`src/rtl/qspi_rsp_pkg.sv`:
```
// qspi_rsp_pkg: opcodes, sequencer states and counter widths
// shared by the QSPI flash responder and its helpers.
package qspi_rsp_pkg;

    localparam logic [7:0] OP_READ = 8'h03;
    localparam logic [7:0] OP_FAST = 8'h0B;
    localparam logic [7:0] OP_QOR  = 8'h6B;
    localparam logic [7:0] OP_RDID = 8'h9F;

    // Wide enough for up to 15 dummy clocks.
    localparam int DUMMY_CW = 4;

    typedef enum logic [2:0] {
        ST_IDLE,
        ST_CMD,
        ST_ADDR,
        ST_DUMMY,
        ST_DATA,
        ST_IDOUT,
        ST_IGNORE
    } state_e;

endpackage

```
`src/rtl/qspi_rsp_sync.sv`:
```
// qspi_rsp_sync: brings sclk/ss/io0 into the fabric clock
// domain and turns sclk into one-clk rise/fall pulses.
module qspi_rsp_sync #(
    parameter int STAGES = 2
) (
    input  logic clk,
    input  logic rstn,
    input  logic sclk,
    input  logic ss,
    input  logic txd0,
    output logic sclk_rise,
    output logic sclk_fall,
    output logic ss_s,
    output logic txd0_s
);

    logic [STAGES-1:0] sclk_q, sclk_d;
    logic [STAGES-1:0] ss_q, ss_d;
    logic [STAGES-1:0] txd_q, txd_d;
    logic              sclk_dly_q, sclk_dly_d;

    // Shift each line one stage deeper every clk
    always_comb begin
        sclk_d     = {sclk_q[STAGES-2:0], sclk};
        ss_d       = {ss_q[STAGES-2:0], ss};
        txd_d      = {txd_q[STAGES-2:0], txd0};
        sclk_dly_d = sclk_q[STAGES-1];
    end

    // Chip select resets to the deasserted level
    always_ff @(posedge clk) begin
        if (!rstn) begin
            sclk_q     <= '0;
            ss_q       <= '1;
            txd_q      <= '0;
            sclk_dly_q <= 1'b0;
        end else begin
            sclk_q     <= sclk_d;
            ss_q       <= ss_d;
            txd_q      <= txd_d;
            sclk_dly_q <= sclk_dly_d;
        end
    end

    assign sclk_rise = sclk_q[STAGES-1] & ~sclk_dly_q;
    assign sclk_fall = ~sclk_q[STAGES-1] & sclk_dly_q;
    assign ss_s      = ss_q[STAGES-1];
    assign txd0_s    = txd_q[STAGES-1];

endmodule

```
`src/rtl/qspi_flash_responder.sv`:
```
// qspi_flash_responder: QSPI flash target serving READ/FAST/QOR
// and READ ID from a synchronous-read fabric byte memory.
module qspi_flash_responder
    import qspi_rsp_pkg::*;
#(
    parameter int          ADDR_W      = 24,
    parameter logic [23:0] JEDEC_ID    = 24'hEF4018,
    parameter int          DUMMY_CLKS  = 8,
    parameter int          SYNC_STAGES = 2
) (
    input  logic              clk,
    input  logic              rstn,
    input  logic              qspi_sclk,
    input  logic              qspi_ss,
    input  logic [3:0]        qspi_txd,
    output logic [3:0]        rsp_dout,
    output logic [3:0]        rsp_oe,
    output logic              mem_rd_en,
    output logic [ADDR_W-1:0] mem_addr,
    input  logic [7:0]        mem_rd_data,
    output logic              busy,
    output logic              cmd_err
);

    logic sclk_rise, sclk_fall, ss_s, txd0_s;
    logic unused_txd;

    assign unused_txd = ^qspi_txd[3:1];

    qspi_rsp_sync #(
        .STAGES (SYNC_STAGES)
    ) u_sync (
        .clk       (clk),
        .rstn      (rstn),
        .sclk      (qspi_sclk),
        .ss        (qspi_ss),
        .txd0      (qspi_txd[0]),
        .sclk_rise (sclk_rise),
        .sclk_fall (sclk_fall),
        .ss_s      (ss_s),
        .txd0_s    (txd0_s)
    );

    state_e              state_q, state_d;
    logic [4:0]          bit_cnt_q, bit_cnt_d;
    logic [DUMMY_CW-1:0] dummy_cnt_q, dummy_cnt_d;
    logic [22:0]         sh_in_q, sh_in_d;
    logic                fast_q, fast_d;
    logic                quad_q, quad_d;
    logic [ADDR_W-1:0]   addr_q, addr_d;
    logic [2:0]          pos_q, pos_d;
    logic [7:0]          sh_out_q, sh_out_d;
    logic [23:0]         id_sh_q, id_sh_d;
    logic [7:0]          pf_q, pf_d;
    logic                pf_vld_q, pf_vld_d;
    logic                rd_vld_q, rd_vld_d;
    logic [3:0]          dout_q, dout_d;
    logic [3:0]          oe_q, oe_d;
    logic                mem_rd_en_q, mem_rd_en_d;
    logic [ADDR_W-1:0]   mem_addr_q, mem_addr_d;
    logic                busy_q, busy_d;
    logic                cmd_err_q, cmd_err_d;

    logic [7:0]          cmd_shift;
    logic [23:0]         addr_shift;
    logic [7:0]          cur_byte;
    logic [3:0]          data_oe;
    logic [ADDR_W-1:0]   addr_inc;

    // Sequencer: shift in on sclk rise, drive out on sclk fall
    always_comb begin
        state_d     = state_q;
        bit_cnt_d   = bit_cnt_q;
        dummy_cnt_d = dummy_cnt_q;
        sh_in_d     = sh_in_q;
        fast_d      = fast_q;
        quad_d      = quad_q;
        addr_d      = addr_q;
        pos_d       = pos_q;
        sh_out_d    = sh_out_q;
        id_sh_d     = id_sh_q;
        pf_d        = pf_q;
        pf_vld_d    = pf_vld_q;
        rd_vld_d    = mem_rd_en_q;
        dout_d      = dout_q;
        oe_d        = oe_q;
        mem_rd_en_d = 1'b0;
        mem_addr_d  = mem_addr_q;
        busy_d      = ~ss_s;
        cmd_err_d   = 1'b0;

        cmd_shift  = {sh_in_q[6:0], txd0_s};
        addr_shift = {sh_in_q, txd0_s};
        addr_inc   = addr_q + ADDR_W'(1);
        data_oe    = quad_q ? 4'b1111 : 4'b0010;
        if (pos_q == 3'd0)
            cur_byte = pf_vld_q ? pf_q : 8'hFF;
        else
            cur_byte = sh_out_q;

        if (ss_s) begin
            state_d     = ST_IDLE;
            bit_cnt_d   = '0;
            dummy_cnt_d = '0;
            sh_in_d     = '0;
            fast_d      = 1'b0;
            quad_d      = 1'b0;
            pos_d       = '0;
            sh_out_d    = '0;
            id_sh_d     = '0;
            pf_vld_d    = 1'b0;
            rd_vld_d    = 1'b0;
            dout_d      = '0;
            oe_d        = '0;
        end else begin
            unique case (state_q)
                ST_IDLE: begin
                    state_d   = ST_CMD;
                    bit_cnt_d = '0;
                end
                ST_CMD: if (sclk_rise) begin
                    sh_in_d = addr_shift[22:0];
                    if (bit_cnt_q == 5'd7) begin
                        bit_cnt_d = '0;
                        case (cmd_shift)
                            OP_READ: begin
                                state_d = ST_ADDR;
                            end
                            OP_FAST: begin
                                state_d = ST_ADDR;
                                fast_d  = 1'b1;
                            end
                            OP_QOR: begin
                                state_d = ST_ADDR;
                                fast_d  = 1'b1;
                                quad_d  = 1'b1;
                            end
                            OP_RDID: begin
                                state_d = ST_IDOUT;
                                id_sh_d = JEDEC_ID;
                                oe_d    = 4'b0010;
                            end
                            default: begin
                                state_d   = ST_IGNORE;
                                cmd_err_d = 1'b1;
                            end
                        endcase
                    end else begin
                        bit_cnt_d = bit_cnt_q + 5'd1;
                    end
                end
                ST_ADDR: if (sclk_rise) begin
                    sh_in_d = addr_shift[22:0];
                    if (bit_cnt_q == 5'd23) begin
                        bit_cnt_d   = '0;
                        addr_d      = addr_shift[ADDR_W-1:0];
                        mem_addr_d  = addr_shift[ADDR_W-1:0];
                        mem_rd_en_d = 1'b1;
                        pos_d       = '0;
                        dummy_cnt_d = '0;
                        if (fast_q) begin
                            state_d = ST_DUMMY;
                        end else begin
                            state_d = ST_DATA;
                            oe_d    = data_oe;
                        end
                    end else begin
                        bit_cnt_d = bit_cnt_q + 5'd1;
                    end
                end
                ST_DUMMY: if (sclk_rise) begin
                    if (dummy_cnt_q == DUMMY_CW'(DUMMY_CLKS - 1)) begin
                        state_d = ST_DATA;
                        oe_d    = data_oe;
                    end else begin
                        dummy_cnt_d = dummy_cnt_q + DUMMY_CW'(1);
                    end
                end
                ST_DATA: if (sclk_fall) begin
                    // Loading a new byte frees the prefetch slot
                    if (pos_q == 3'd0) begin
                        pf_vld_d    = 1'b0;
                        addr_d      = addr_inc;
                        mem_addr_d  = addr_inc;
                        mem_rd_en_d = 1'b1;
                    end
                    if (quad_q) begin
                        dout_d   = cur_byte[7:4];
                        sh_out_d = {cur_byte[3:0], 4'b0000};
                        pos_d    = (pos_q == 3'd0) ? 3'd1 : 3'd0;
                    end else begin
                        dout_d   = {2'b00, cur_byte[7], 1'b0};
                        sh_out_d = {cur_byte[6:0], 1'b0};
                        pos_d    = pos_q + 3'd1;
                    end
                end
                ST_IDOUT: if (sclk_fall) begin
                    // Zeros shift in behind the ID bytes
                    dout_d  = {2'b00, id_sh_q[23], 1'b0};
                    id_sh_d = {id_sh_q[22:0], 1'b0};
                end
                ST_IGNORE: begin
                    oe_d = '0;
                end
                default: begin
                    state_d = ST_IDLE;
                end
            endcase
            if (rd_vld_q) begin
                pf_d     = mem_rd_data;
                pf_vld_d = 1'b1;
            end
        end
    end

    // All sequencer state and registered outputs
    always_ff @(posedge clk) begin
        if (!rstn) begin
            state_q     <= ST_IDLE;
            bit_cnt_q   <= '0;
            dummy_cnt_q <= '0;
            sh_in_q     <= '0;
            fast_q      <= 1'b0;
            quad_q      <= 1'b0;
            addr_q      <= '0;
            pos_q       <= '0;
            sh_out_q    <= '0;
            id_sh_q     <= '0;
            pf_q        <= '0;
            pf_vld_q    <= 1'b0;
            rd_vld_q    <= 1'b0;
            dout_q      <= '0;
            oe_q        <= '0;
            mem_rd_en_q <= 1'b0;
            mem_addr_q  <= '0;
            busy_q      <= 1'b0;
            cmd_err_q   <= 1'b0;
        end else begin
            state_q     <= state_d;
            bit_cnt_q   <= bit_cnt_d;
            dummy_cnt_q <= dummy_cnt_d;
            sh_in_q     <= sh_in_d;
            fast_q      <= fast_d;
            quad_q      <= quad_d;
            addr_q      <= addr_d;
            pos_q       <= pos_d;
            sh_out_q    <= sh_out_d;
            id_sh_q     <= id_sh_d;
            pf_q        <= pf_d;
            pf_vld_q    <= pf_vld_d;
            rd_vld_q    <= rd_vld_d;
            dout_q      <= dout_d;
            oe_q        <= oe_d;
            mem_rd_en_q <= mem_rd_en_d;
            mem_addr_q  <= mem_addr_d;
            busy_q      <= busy_d;
            cmd_err_q   <= cmd_err_d;
        end
    end

    assign rsp_dout  = dout_q;
    assign rsp_oe    = oe_q;
    assign mem_rd_en = mem_rd_en_q;
    assign mem_addr  = mem_addr_q;
    assign busy      = busy_q;
    assign cmd_err   = cmd_err_q;

endmodule

```
`config.mk`:
```
export PLATFORM = ihp-sg13g2
export DESIGN_NAME = qspi_flash_responder
export DESIGN_NICKNAME = d
export VERILOG_FILES = /design/src/rtl/qspi_rsp_pkg.sv /design/src/rtl/qspi_rsp_sync.sv /design/src/rtl/qspi_flash_responder.sv
export SDC_FILE = /design/constraint.sdc
export NUM_CORES = 1
export LEC_CHECK = 0
export BUFFER_PORTS_ARGS = -buffer_cell sg13g2_buf_2
export CELL_PAD_IN_SITES_DETAIL_PLACEMENT = 1
export CELL_PAD_IN_SITES_GLOBAL_PLACEMENT = 1
export CORE_UTILIZATION = 51
export DETAILED_ROUTE_END_ITERATION = 8
export GPL_TIMING_DRIVEN = 0
export PLACE_DENSITY = 0.94
export SLEW_MARGIN = 30
export SYNTH_ARGS = -nofsm -noshare
export SYNTH_HDL_FRONTEND = slang
export SYNTH_SLANG_ARGS = --single-unit
export TNS_END_PERCENT = 10
```
`constraint.sdc`:
```
create_clock -name clk -period 2 [get_ports clk]
set_input_delay 0.1 -clock clk [delete_from_list [all_inputs] [get_ports clk]]
set_output_delay 0.1 -clock clk [all_outputs]
set_load 0.03 [all_outputs]
```
; ---- Word-level counts from Yosys, hierarchy flattened
; Index checks and enable logic that the tools add are counted.
[op_classes]
add_sub_neg = 4
n_eq_ne = 25
n_mux = 62
bitwise_logic = 10
reduce_logical = 32
[ops]
columns = operator, count
row1 = $mux 24, 8
row2 = $pmux 24 s2, 2
row3 = $mux 4, 16
row4 = $mux 3, 11
row5 = $add 24x1->24 const B, 1
row6 = $mux 8, 3
row7 = $ne 2x2->1 const B, 11
row8 = $mux 5, 4
row9 = $pmux 4 s2, 2
row10 = $pmux 4 s4, 1
row11 = $pmux 3 s5, 1
row12 = $pmux 5 s3, 1
row13 = $reduce_bool 2->1, 7
row14 = $pmux 3 s2, 2
row15 = $reduce_and 4->1, 3
row16 = $mux 1, 10
row17 = $reduce_and 5->1, 2
row18 = $eq 3x3->1 const B, 3
row19 = $reduce_and 3->1, 3
row20 = $reduce_and 9->1, 1
row21 = $eq 8x2->1 const B, 1
row22 = $eq 8x4->1 const B, 1
row23 = $eq 8x7->1 const B, 1
row24 = $eq 8x8->1 const B, 1
row25 = other kinds (22), 37
[totals]
regBits = 124
input_bits = 16
out_inout_bits = 35
wordCells = 155

; ---- Logic depth before layout (Yosys ltp)
; Gate-level depths: netlist (run 1).
[depth]
depth_word = 6
ltp_mapped = 11
ltp_nobuf = 6

; ---- Cells and area by module
; From an unflattened synthesis (run 1), not the netlist that was laid out.
[hier_totals]
hier_cells = 722
hier_area_um2 = 11302.7
[by_module_without_submodules]
columns = mod, n_inst, cells_each, area_per_inst_um2, seq_area_each_um2
row1 = qspi_flash_responder, 1, 705, 10870.9, 5437.8
row2 = qspi_rsp_sync, 1, 17, 431.8, 342.9

; ---- Least setup slack after synthesis (run 1)
; No wires, ideal clock.
[synth_path]
path_type = register to register
start = register mem_addr[9] (netlist name)
end = register mem_addr_q[22] (netlist: mem_addr[22])
setup_time_ns = 0.123
t_arrival_ns = 1.202
required_ns = 1.877
setup_slack_ns = 0.676
stages_incl_launch_ff = 9
n_path_buf = 2
period_less_slack_ns = 1.324
cell_sequence = dfrbpq_1 -> buf_4 -> and4_1 -> buf_2 -> nand4_1 -> nor3_1 -> a21oi_1 -> o21ai_1 -> o21ai_1
[synth_lines]
columns = element, line
row1 = "end signal, assigned", qspi_flash_responder.sv:255  ; mem_addr_q <= mem_addr_d;
row2 = "end, declared", qspi_flash_responder.sv:60  ; logic [ADDR_W-1:0] mem_addr_q, mem_addr_d;

; ---- Final worst setup path (run 1)
[layout_path]
start = register state_q[0]
end = register pos_q[2]
[layout_via]
elab_chain_cells = 3
word_cells_on_any_way = 8
cone_classes = 5 x eq/ne / 1 x mux / 2 x reduce/logical
[layout_lines]
columns = element, line
row1 = "start, declared", qspi_flash_responder.sv:44  ; state_e state_q, state_d;
row2 = "start signal, assigned", qspi_flash_responder.sv:239  ; state_q <= state_d;
row3 = $eq 3x3->1 / $eq 3x2->1 (equally long branches), qspi_flash_responder.sv:116  ; unique case (state_q)
row4 = $ne 2x2->1 (no source line) / $reduce_bool 2->1 (equally long branches), n/a
row5 = $reduce_and 4->1 (no source line), n/a
row6 = "end signal, assigned", qspi_flash_responder.sv:246  ; pos_q <= pos_d;
row7 = "end, declared", qspi_flash_responder.sv:51  ; logic [2:0] pos_q, pos_d;
; Several ways; a longest one is shown, not always the timed one.
; A chain may end at the register's enable or synchronous reset.

==> results of run 1 <==
## sequential cells by signal (all words and copies together), names as in the netlist
name / flops
u_sync.sclk_q: 2
pf_q: 8
rsp_oe: 2
pf_vld_q: 1
cmd_err: 1
sh_out_q: 7
u_sync.sclk_dly_q: 1
id_sh_q: 21
sh_in_q: 23
dummy_cnt_q: 4
mem_rd_en: 1
quad_q: 1
mem_addr: 24
bit_cnt_q: 5
fast_q: 1
busy: 1
rd_vld_q: 1
state_q: 3
u_sync.txd_q: 2
rsp_dout: 4
u_sync.ss_q: 2
pos_q: 3
## power by group through the flow
stage	clock network [mW]	registers (mW)	logic, mW
after floorplan	0	3.23	0.0553
after global placement	0	3.23	0.0795
after detailed placement	0	3.23	0.0881
after CTS	3.39	3.21	0.104
after global routing	3.56	3.20	0.128
final	3.43	3.20	0.118
## logic make-up after synthesis
group,count (synthesis)
compound gates,199
xor+xnor,2
buf+inv,97
flops,118
mux,8
other cells,1
simple gates,319
## stage by stage
step	instance area [sq um]	cells
floorplan	12280	861
global placement	12700	907
detailed placement	12990	948
CTS	14750	1020
global route	14770	1020
finish	14770	1020
## area by class of cell
type | count | share of cell area
inverters | 33 | 0.01216
plain buffers | 64 | 0.03944
tie cells | 118 | 0.05799
clock inverters | 10 | 0.003686
flip-flops and latches | 118 | 0.3914
clock buffers | 49 | 0.1019
multi-input cells | 528 | 0.3311
repair buffers | 100 | 0.06229
## cells in the mapped netlist
library cell  number  share of area
nand2b_1          28          0.022
nor3_2             4         0.0057
dfrbpq_1         118           0.51
a21oi_1           95          0.075
nor2_1            66          0.042
nand3_1           17          0.013
tiehi              1        0.00064
or2_1              3         0.0024
nor4_1            12          0.011
nand4_1           10         0.0095
xor2_1             1         0.0013
nand3b_1           7         0.0078
a221oi_1           8          0.010
buf_2             13          0.010
and2_1            19          0.015
or3_1              1         0.0011
o21ai_1           61          0.048
nor2b_1           12         0.0095
a21oi_2            2         0.0025
or4_1              2         0.0025
buf_1             43          0.027
mux2_1             8          0.013
a21o_1             7         0.0078
nand2_2            2         0.0019
nor3_1            28          0.022
a22oi_1           26          0.025
and3_1             7         0.0078
xnor2_1            1         0.0013
buf_8              4         0.0083
buf_4              4         0.0051
inv_1             33          0.016
nor4_2             1         0.0019
nand2_1           96          0.061
and4_1             4         0.0051
## timing repair
action | CTS | global route
gates cloned | 0 | 0
gates resized for setup | 3 | 4
setup buffers | 2 | 0
hold buffers | 11 | 0
pin swaps | 1 | 0
setup endpoints to repair | 16 | 19
endpoints found under the hold margin | 11 | 0
## layout by cell type (no fill, tap or decap), drive strengths merged, types with 2 or more instances in the layout
| master | n |
|---|---|
| mux2 | 8 |
| tiehi | 118 |
| and4 | 4 |
| nand4 | 10 |
| nor2 | 66 |
| nand2 | 98 |
| dfrbpq | 118 |
| a22oi | 26 |
| nand2b | 28 |
| and3 | 7 |
| nor3 | 32 |
| or4 | 2 |
| a21o | 7 |
| inv | 43 |
| a21oi | 97 |
| buf | 202 |
| nor2b | 12 |
| o21ai | 61 |
| nand3 | 17 |
| and2 | 19 |
| nand3b | 7 |
| a221oi | 8 |
| or2 | 3 |
| dlygate4sd3 | 11 |
| nor4 | 13 |
## how the worst min path moves through the flow
stage / startpoint / end / slack (ns)
3_3_place_gp: u_sync.txd_q[0] / u_sync.txd_q[1] / 0.25
6_report: rstn / mem_addr[2] / 0.08
4_1_cts: rstn / mem_rd_en / 0.04
3_5_place_dp: u_sync.txd_q[0] / u_sync.txd_q[1] / 0.25
2_1_floorplan: qspi_sclk / u_sync.sclk_q[0] / 0.19
5_1_grt: rstn / mem_rd_en / 0.06
## layer usage
metal   wire [um]  GRT usage  up-vias
Metal1          -          -     3079
Metal2      18640     0.3876     3420
Metal3      12740     0.1806      507
Metal4       3648    0.02239       10
Metal5         94          0        -
## worst min-delay path, stage by stage
cell     delay [ns]
buf_1          0.17
nand3_1        0.08
o21ai_1        0.05
==> reports/metrics.cfg, run 1 <==
[critical_path]
path_cells = buf_2, inv_1, buf_1, nand2_1, buf_2, buf_1, buf_1, nor3_2, nand3b_1, a21oi_1
reg2reg_from = state_q[0]
crit_cells = 10
crit_path_max_incr_delay_ns = 0.25
worst-path-max-fanout = 8
cp-end-kind = flip-flop
required_ns = 2.25
start_kind = flip-flop
worstSetupStartpoint = state_q[0]
worst-setup-path-type = flip-flop to flip-flop
r2r_setup_slack_ns = 0.06
crit_family = buffers and inverters
crit_slowest_cell = nor3_2
crit_path_end = pos_q[2]
rr_endpoint = pos_q[2]
path_common_cell = buf_1
crit_buf_inv = 6
crit_arrival_ns = 2.18
r2r_cells = 10

[synthesis]
syn_area_per_cell_sq_um = 15.36
synthMuxAreaShare = 0.01270
synth-simple-area-share = 0.2426
synthXorXnorAreaFrac = 0.002540
ys_seq_area_frac = 0.5058
yosysUniqueCellTypes = 34
synth_area_sq_um = 11430
yosys_warnings = 1
yosys_register_bits = 118
synth_compound_area_frac = 0.1690
synthCells = 744
synth_comb_area_leader = simple AND/OR/NAND/NOR gates

[pwr]
total_power_mw = 6.756
p_clk_frac = 0.508
power.internal_mw = 5.620
combinationalPowerShare = 0.017
switching_share = 0.1681
ir_drop_mv = 7.555
powerDensity_nw_per_um2 = 457.5
p_seq_frac = 0.474
power_switching_mw = 1.136
p_leak_nw = 419.7

[route]
initialDrtViolationCount = 813
ant_nets = 0
dr.pass1.iters = 4
wl_per_cell_um = 34.43
vias = 7016
drc = 0
via_per_inst = 6.878
drt_wl_total_mm = 35.11

[clocking]
cts_tree = built
clk_pin_slew_worst_paths_ns = 0.03
cts_buffers = 49
ctsRootBufferMaster = buf_8
clkSinkCount = 118
clock_latency_ns = 0.38
h-tree-depth = 5
clock_path_buffers = 3

[timing]
fin_crit_sh = 0.9683
fin_skew_ns = 0.01953
whs_ns = 0.08156
hold_viol = 0
slew_headroom = 0.8331
drv_fanout = 1
setup_ws_ns = 0.06338
layout_min_cycle_time_ns = 1.937
rsz0062_at_grt = no
finalSetupTns_ns = 0
drv_slew = 0
fmax_ghz = 0.5164
setup_viol = 0
tightestPinTransition_ns = 0.4185

[placement]
place_congestion = 0.4799
hpwl_mm = 21.11
portBuffers = 46
dp_slack_ns = -0.05838

[run_status]
status = complete, but fails checks
violations = max-fanout violations

[global_route]
antenna_found_initial = 0
grt_overflow = 0
grt_max_degree = 17
grt_pass1_vias = 6867
grt_pass1_wl_mm = 53.12
gr-usage-all-layers = 0.1412

[cells_and_area]
fin_nets = 1028
multi_input_area_sq_um = 4890
area.growth.synth_to_final_pct = 29.21
final_layout_size_suffix_gt1_frac = 0.1304
finish.utilization = 0.6710
antenna_cells = 0
fillers = 1482
register_area_sq_um = 5781

[die]
core.rowCount = 39
start_util = 0.5193
core_sq_um = 22010
die_area_sq_um = 34110
die_x_um = 184.7
die_h_um = 184.7
tap_cells = 0
ioPinCount = 51

[min_path]
worstHoldPathCells = 3
hold_class = input pin to flip-flop

[flow_run]
cap_violations = 0

Power figures use the tool's default switching activity.
==> inputs of run 2 (changes only) <==
CORE_MARGIN = 25   (was not set)
clock period = 2.3 ns   (was 2 ns; I/O delays follow)
==> reports/metrics.cfg, run 2 (synthesis gave the netlist of run 1 again) <==
[timing]
fin_skew_ns = 0.008417
fmax_ghz = 0.4727
hold_viol = 0
tightestPinTransition_ns = 0.3512
setup_viol = 0
slew_headroom = 0.8599
drv_fanout = 1
fin_crit_sh = 0.9198
rsz0062_at_grt = no
finalSetupTns_ns = 0
drv_slew = 0
layout_min_cycle_time_ns = 2.116

[cells_and_area]
fin_nets = 1026
antenna_cells = 0
multi_input_area_sq_um = 4884
area.growth.synth_to_final_pct = 28.96
most-common-layout-cells = dfrbpq_1, tiehi, nand2_1
final_layout_size_suffix_gt1_frac = 0.1248
register_area_sq_um = 5781
fillers = 1459
finish.utilization = 0.6719
largest_reg_flops = 24

[clocking]
cts_tree = built
cts_buffers = 49
clk_pin_slew_worst_paths_ns = 0.03
clock_latency_ns = 0.37
ctsRootBufferMaster = buf_8
clock_path_buffers = 3
h-tree-depth = 5
clkSinkCount = 118

[route]
vias = 6918
dr.pass1.iters = 5
ant_nets = 0
drc = 0
drt_wl_total_mm = 34.92
initialDrtViolationCount = 649
via_per_inst = 6.796
wl_per_cell_um = 34.30

[critical_path]
path_common_cell = buf_1
path_cells = buf_2, inv_1, buf_1, nand3b_1, buf_2, buf_1, o21ai_1, and2_1, buf_8, buf_8, buf_1, nand2_1, a21oi_1
crit_arrival_ns = 2.34
required_ns = 2.53
crit_path_max_incr_delay_ns = 0.22
r2r_cells = 13
crit_slowest_cell = buf_1
worst-path-max-fanout = 8
worst-setup-path-type = flip-flop to flip-flop
cp-end-kind = flip-flop
reg2reg_from = state_q[0]
start_kind = flip-flop
rr_endpoint = mem_addr[4]
r2r_setup_slack_ns = 0.18

[min_path]
whs_endpoint = mem_rd_en
hold_class = input pin to flip-flop
worstHoldPathCells = 3
min_from = rstn

[placement]
hpwl_mm = 20.93
place_congestion = 0.4968
portBuffers = 46

[die]
die_x_um = 199.7
core.rowCount = 39
die_area_sq_um = 39880
die_h_um = 199.7
ioPinCount = 51
start_util = 0.5210
core_sq_um = 21940
tap_cells = 0

[global_route]
grt_max_degree = 17
antenna_found_initial = 0
grt_overflow = 0
grt_pass1_wl_mm = 53.25
grt_pass1_vias = 6993
gr-usage-all-layers = 0.1193

[pwr]
p_leak_nw = 413.9
ir_drop_mv = 5.623
powerDensity_nw_per_um2 = 396.6

[run_status]
status = complete, but fails checks
violations = max-fanout violations

[flow_run]
cap_violations = 0

-- run 2: cell types whose count changed in the layout (fill, tap and decap cells not counted), sizes merged --
| cell | before | now |
|---|---|---|
| buf | 202 | 200 |
-- run 2: per-layer routing --
layer	vias to the layer above	track usage	routed length, um
Metal5	-	0	216
Metal4	33	0.01606	3645
Metal3	471	0.1628	13370
Metal2	3338	0.3180	17690
Metal1	3076	-	-
-- run 2: repair_timing --
item | in CTS | in global routing
endpoints found under the hold margin | 11 | 0
hold buffers | 11 | 0
setup buffers | 0 | 0
endpoints found under the setup margin | 0 | 15
resized for setup | 0 | 2
-- run 2: where the power goes --
part	internal [mW]	switching [mW]
registers	2.78	0.00287
logic	0.0292	0.0724
clock network	2.07	0.885
total	4.89	0.960
-- run 2: area by class of cell --
cell class | instances | area share
flip-flops and latches | 118 | 0.3922
repair buffers | 98 | 0.06081
clock buffers | 49 | 0.1021
tie cells | 118 | 0.05811
clock inverters | 10 | 0.003693
multi-input cells | 528 | 0.3314
inverters | 33 | 0.01219
plain buffers | 64 | 0.03952
-- run 2: how the worst max path moves through the flow --
stage	from	end	slack [ns]	cells after the start
after floorplan	mem_addr[9]	mem_addr[22]	0.98	8
after global placement	bit_cnt_q[0]	mem_addr[11]	0.73	9
after detailed placement	state_q[1]	mem_addr[11]	0.23	14
after CTS	state_q[1]	mem_addr[20]	0.09	14
after global routing	state_q[1]	mem_addr[15]	0.04	14
final	state_q[0]	mem_addr[4]	0.18	13
-- run 2: worst max-delay path: cells and delay by family (launching register included) --
family / cells / cell delay, ns
buf+inv: 8 / 1.10
simple gates: 3 / 0.43
compound gates: 2 / 0.28
flops: 1 / 0.17
-- run 2: per-stage QoR --
step	hold slack, ns	instances	instance area (sq um)	worst slack, ns	total power, mW
after global placement	0.2508	907	12700	0.7319	2.877
after CTS	0.07182	1018	14730	0.08715	5.812
after global routing	0.08548	1018	14740	0.04370	5.967
after floorplan	0.2063	861	12280	0.9757	2.856
final	0.09189	1018	14740	0.1843	5.846
after detailed placement	0.2538	948	12990	0.2313	2.885
==> inputs of run 3 (changes only) <==
SETUP_SLACK_MARGIN = 0.5   (was not set)
==> reports/metrics.cfg, run 3 (synthesis gave the netlist of run 1 again) <==
[clocking]
cts_tree = built
clock_path_buffers = 3
cts_buffers = 49
clock_latency_ns = 0.38
h-tree-depth = 5
clkSinkCount = 118
clk_pin_slew_worst_paths_ns = 0.03
ctsRootBufferMaster = buf_8

[global_route]
grt_max_degree = 17
grt_pass1_wl_mm = 54.86
grt_pass1_vias = 7065
grt_overflow = 0
antenna_found_initial = 0
gr-usage-all-layers = 0.1246

[critical_path]
start_kind = flip-flop
crit_arrival_ns = 2.01
worst-path-max-fanout = 8
cp-end-kind = flip-flop
worst-setup-path-type = flip-flop to flip-flop
crit_slowest_cell = nor3_2
crit_path_max_incr_delay_ns = 0.26
path_cells = buf_2, nor2b_2, nand2_1, buf_2, buf_1, buf_1, nor3_2, nand3b_1, a21oi_1
required_ns = 2.53

[run_status]
violations = max-fanout violations
status = complete, but fails checks

[cells_and_area]
fin_nets = 1030
final_cells = 1022
largest_reg_flops = 24
fillers = 1469
finish.utilization = 0.6787
most-common-layout-cells = dfrbpq_1, tiehi, nand2_1
area.growth.synth_to_final_pct = 30.26
antenna_cells = 0
final_layout_size_suffix_gt1_frac = 0.1477

[route]
drc = 0
initialDrtViolationCount = 792
wl_per_cell_um = 37.02
ant_nets = 0
via_per_inst = 7.003
vias = 7157
drt_wl_total_mm = 37.84
dr.pass1.iters = 5

[timing]
whs_ns = 0.1052
drv_fanout = 1
layout_min_cycle_time_ns = 1.782
hold_viol = 0
drv_slew = 0
rsz0062_at_grt = yes
slew_headroom = 0.8496
fin_crit_sh = 0.7750
setup_viol = 0
finalSetupTns_ns = 0
fin_skew_ns = 0.01373
tightestPinTransition_ns = 0.3771
fmax_ghz = 0.5610

[pwr]
ir_drop_mv = 3.687
p_leak_nw = 404.3
powerDensity_nw_per_um2 = 394.4

[placement]
place_congestion = 0.4968
hpwl_mm = 20.93
numPlacedInstances = 948
portBuffers = 46

[flow_run]
cap_violations = 0

[min_path]
hold_class = input pin to flip-flop

[die]
ioPinCount = 51
start_util = 0.5210
tap_cells = 0
core_sq_um = 21940
core.rowCount = 39
die_h_um = 199.7
die_area_sq_um = 39880
die_x_um = 199.7

## run 3: per-stage QoR
stage	setup WS, ns	power (mW)	area (sq um)
global route	0.4502	5.975	14890
global placement	0.7319	2.877	12700
floorplan	0.9757	2.856	12280
finish	0.5176	5.872	14890
detailed placement	0.2313	2.885	12990
CTS	0.4977	5.813	14790
## run 3: final timing paths
kind	slack, ns	startpoint	cells past startpoint	endpoint
setup / recovery	0.52	state_q[2]	9	pos_q[2]
setup reg to reg	0.52	state_q[2]	9	pos_q[2]
hold reg to reg	0.26	u_sync.txd_q[0]	1	u_sync.txd_q[1]
hold / removal	0.11	rstn	3	mem_rd_en
## run 3: power breakdown
part	internal, mW	total, mW	switching [mW]
clock network	2.07	2.98	0.904
registers	2.78	2.79	0.00282
logic	0.0304	0.108	0.0777
total	4.89	5.87	0.985
## run 3: per-layer routing
layer / routed length (um) / global-route usage / vias to the layer above
Metal1: - / - / 3084
Metal5: 45 / 0 / -
Metal3: 14000 / 0.1645 / 566
Metal4: 5070 / 0.02022 / 4
Metal2: 18720 / 0.3355 / 3503
## run 3: final cells by class
| cell class | instances | area (sq um) | area share |
|---|---|---|---|
| Sequential cell | 118 | 5781 | 0.3883 |
| Tie cell | 118 | 856.4 | 0.05753 |
| Clock inverter | 10 | 54.43 | 0.003656 |
| Timing Repair Buffer | 102 | 992.5 | 0.06667 |
| Buffer | 64 | 598.8 | 0.04022 |
| Inverter | 33 | 179.6 | 0.01207 |
| Multi-Input combinational cell | 528 | 4921 | 0.3305 |
| Clock buffer | 49 | 1504 | 0.1010 |
## run 3: critical path: cells and delay by family (launching register included)
kind / cells / cell delay (ns)
AND/OR/NAND/NOR: 4 / 0.71
buffers and inverters: 4 / 0.62
flip-flops: 1 / 0.18
AO/OA/AOI/OAI: 1 / 0.12
## run 3: timing repair
| action | in CTS | in global routing |
|---|---|---|
| endpoints found under the hold margin | 11 | 0 |
| hold buffers | 11 | 0 |
| endpoints found under the setup margin | 43 | 59 |
| pin swaps | 1 | 2 |
| resized for setup | 12 | 22 |
| setup buffers | 3 | 1 |
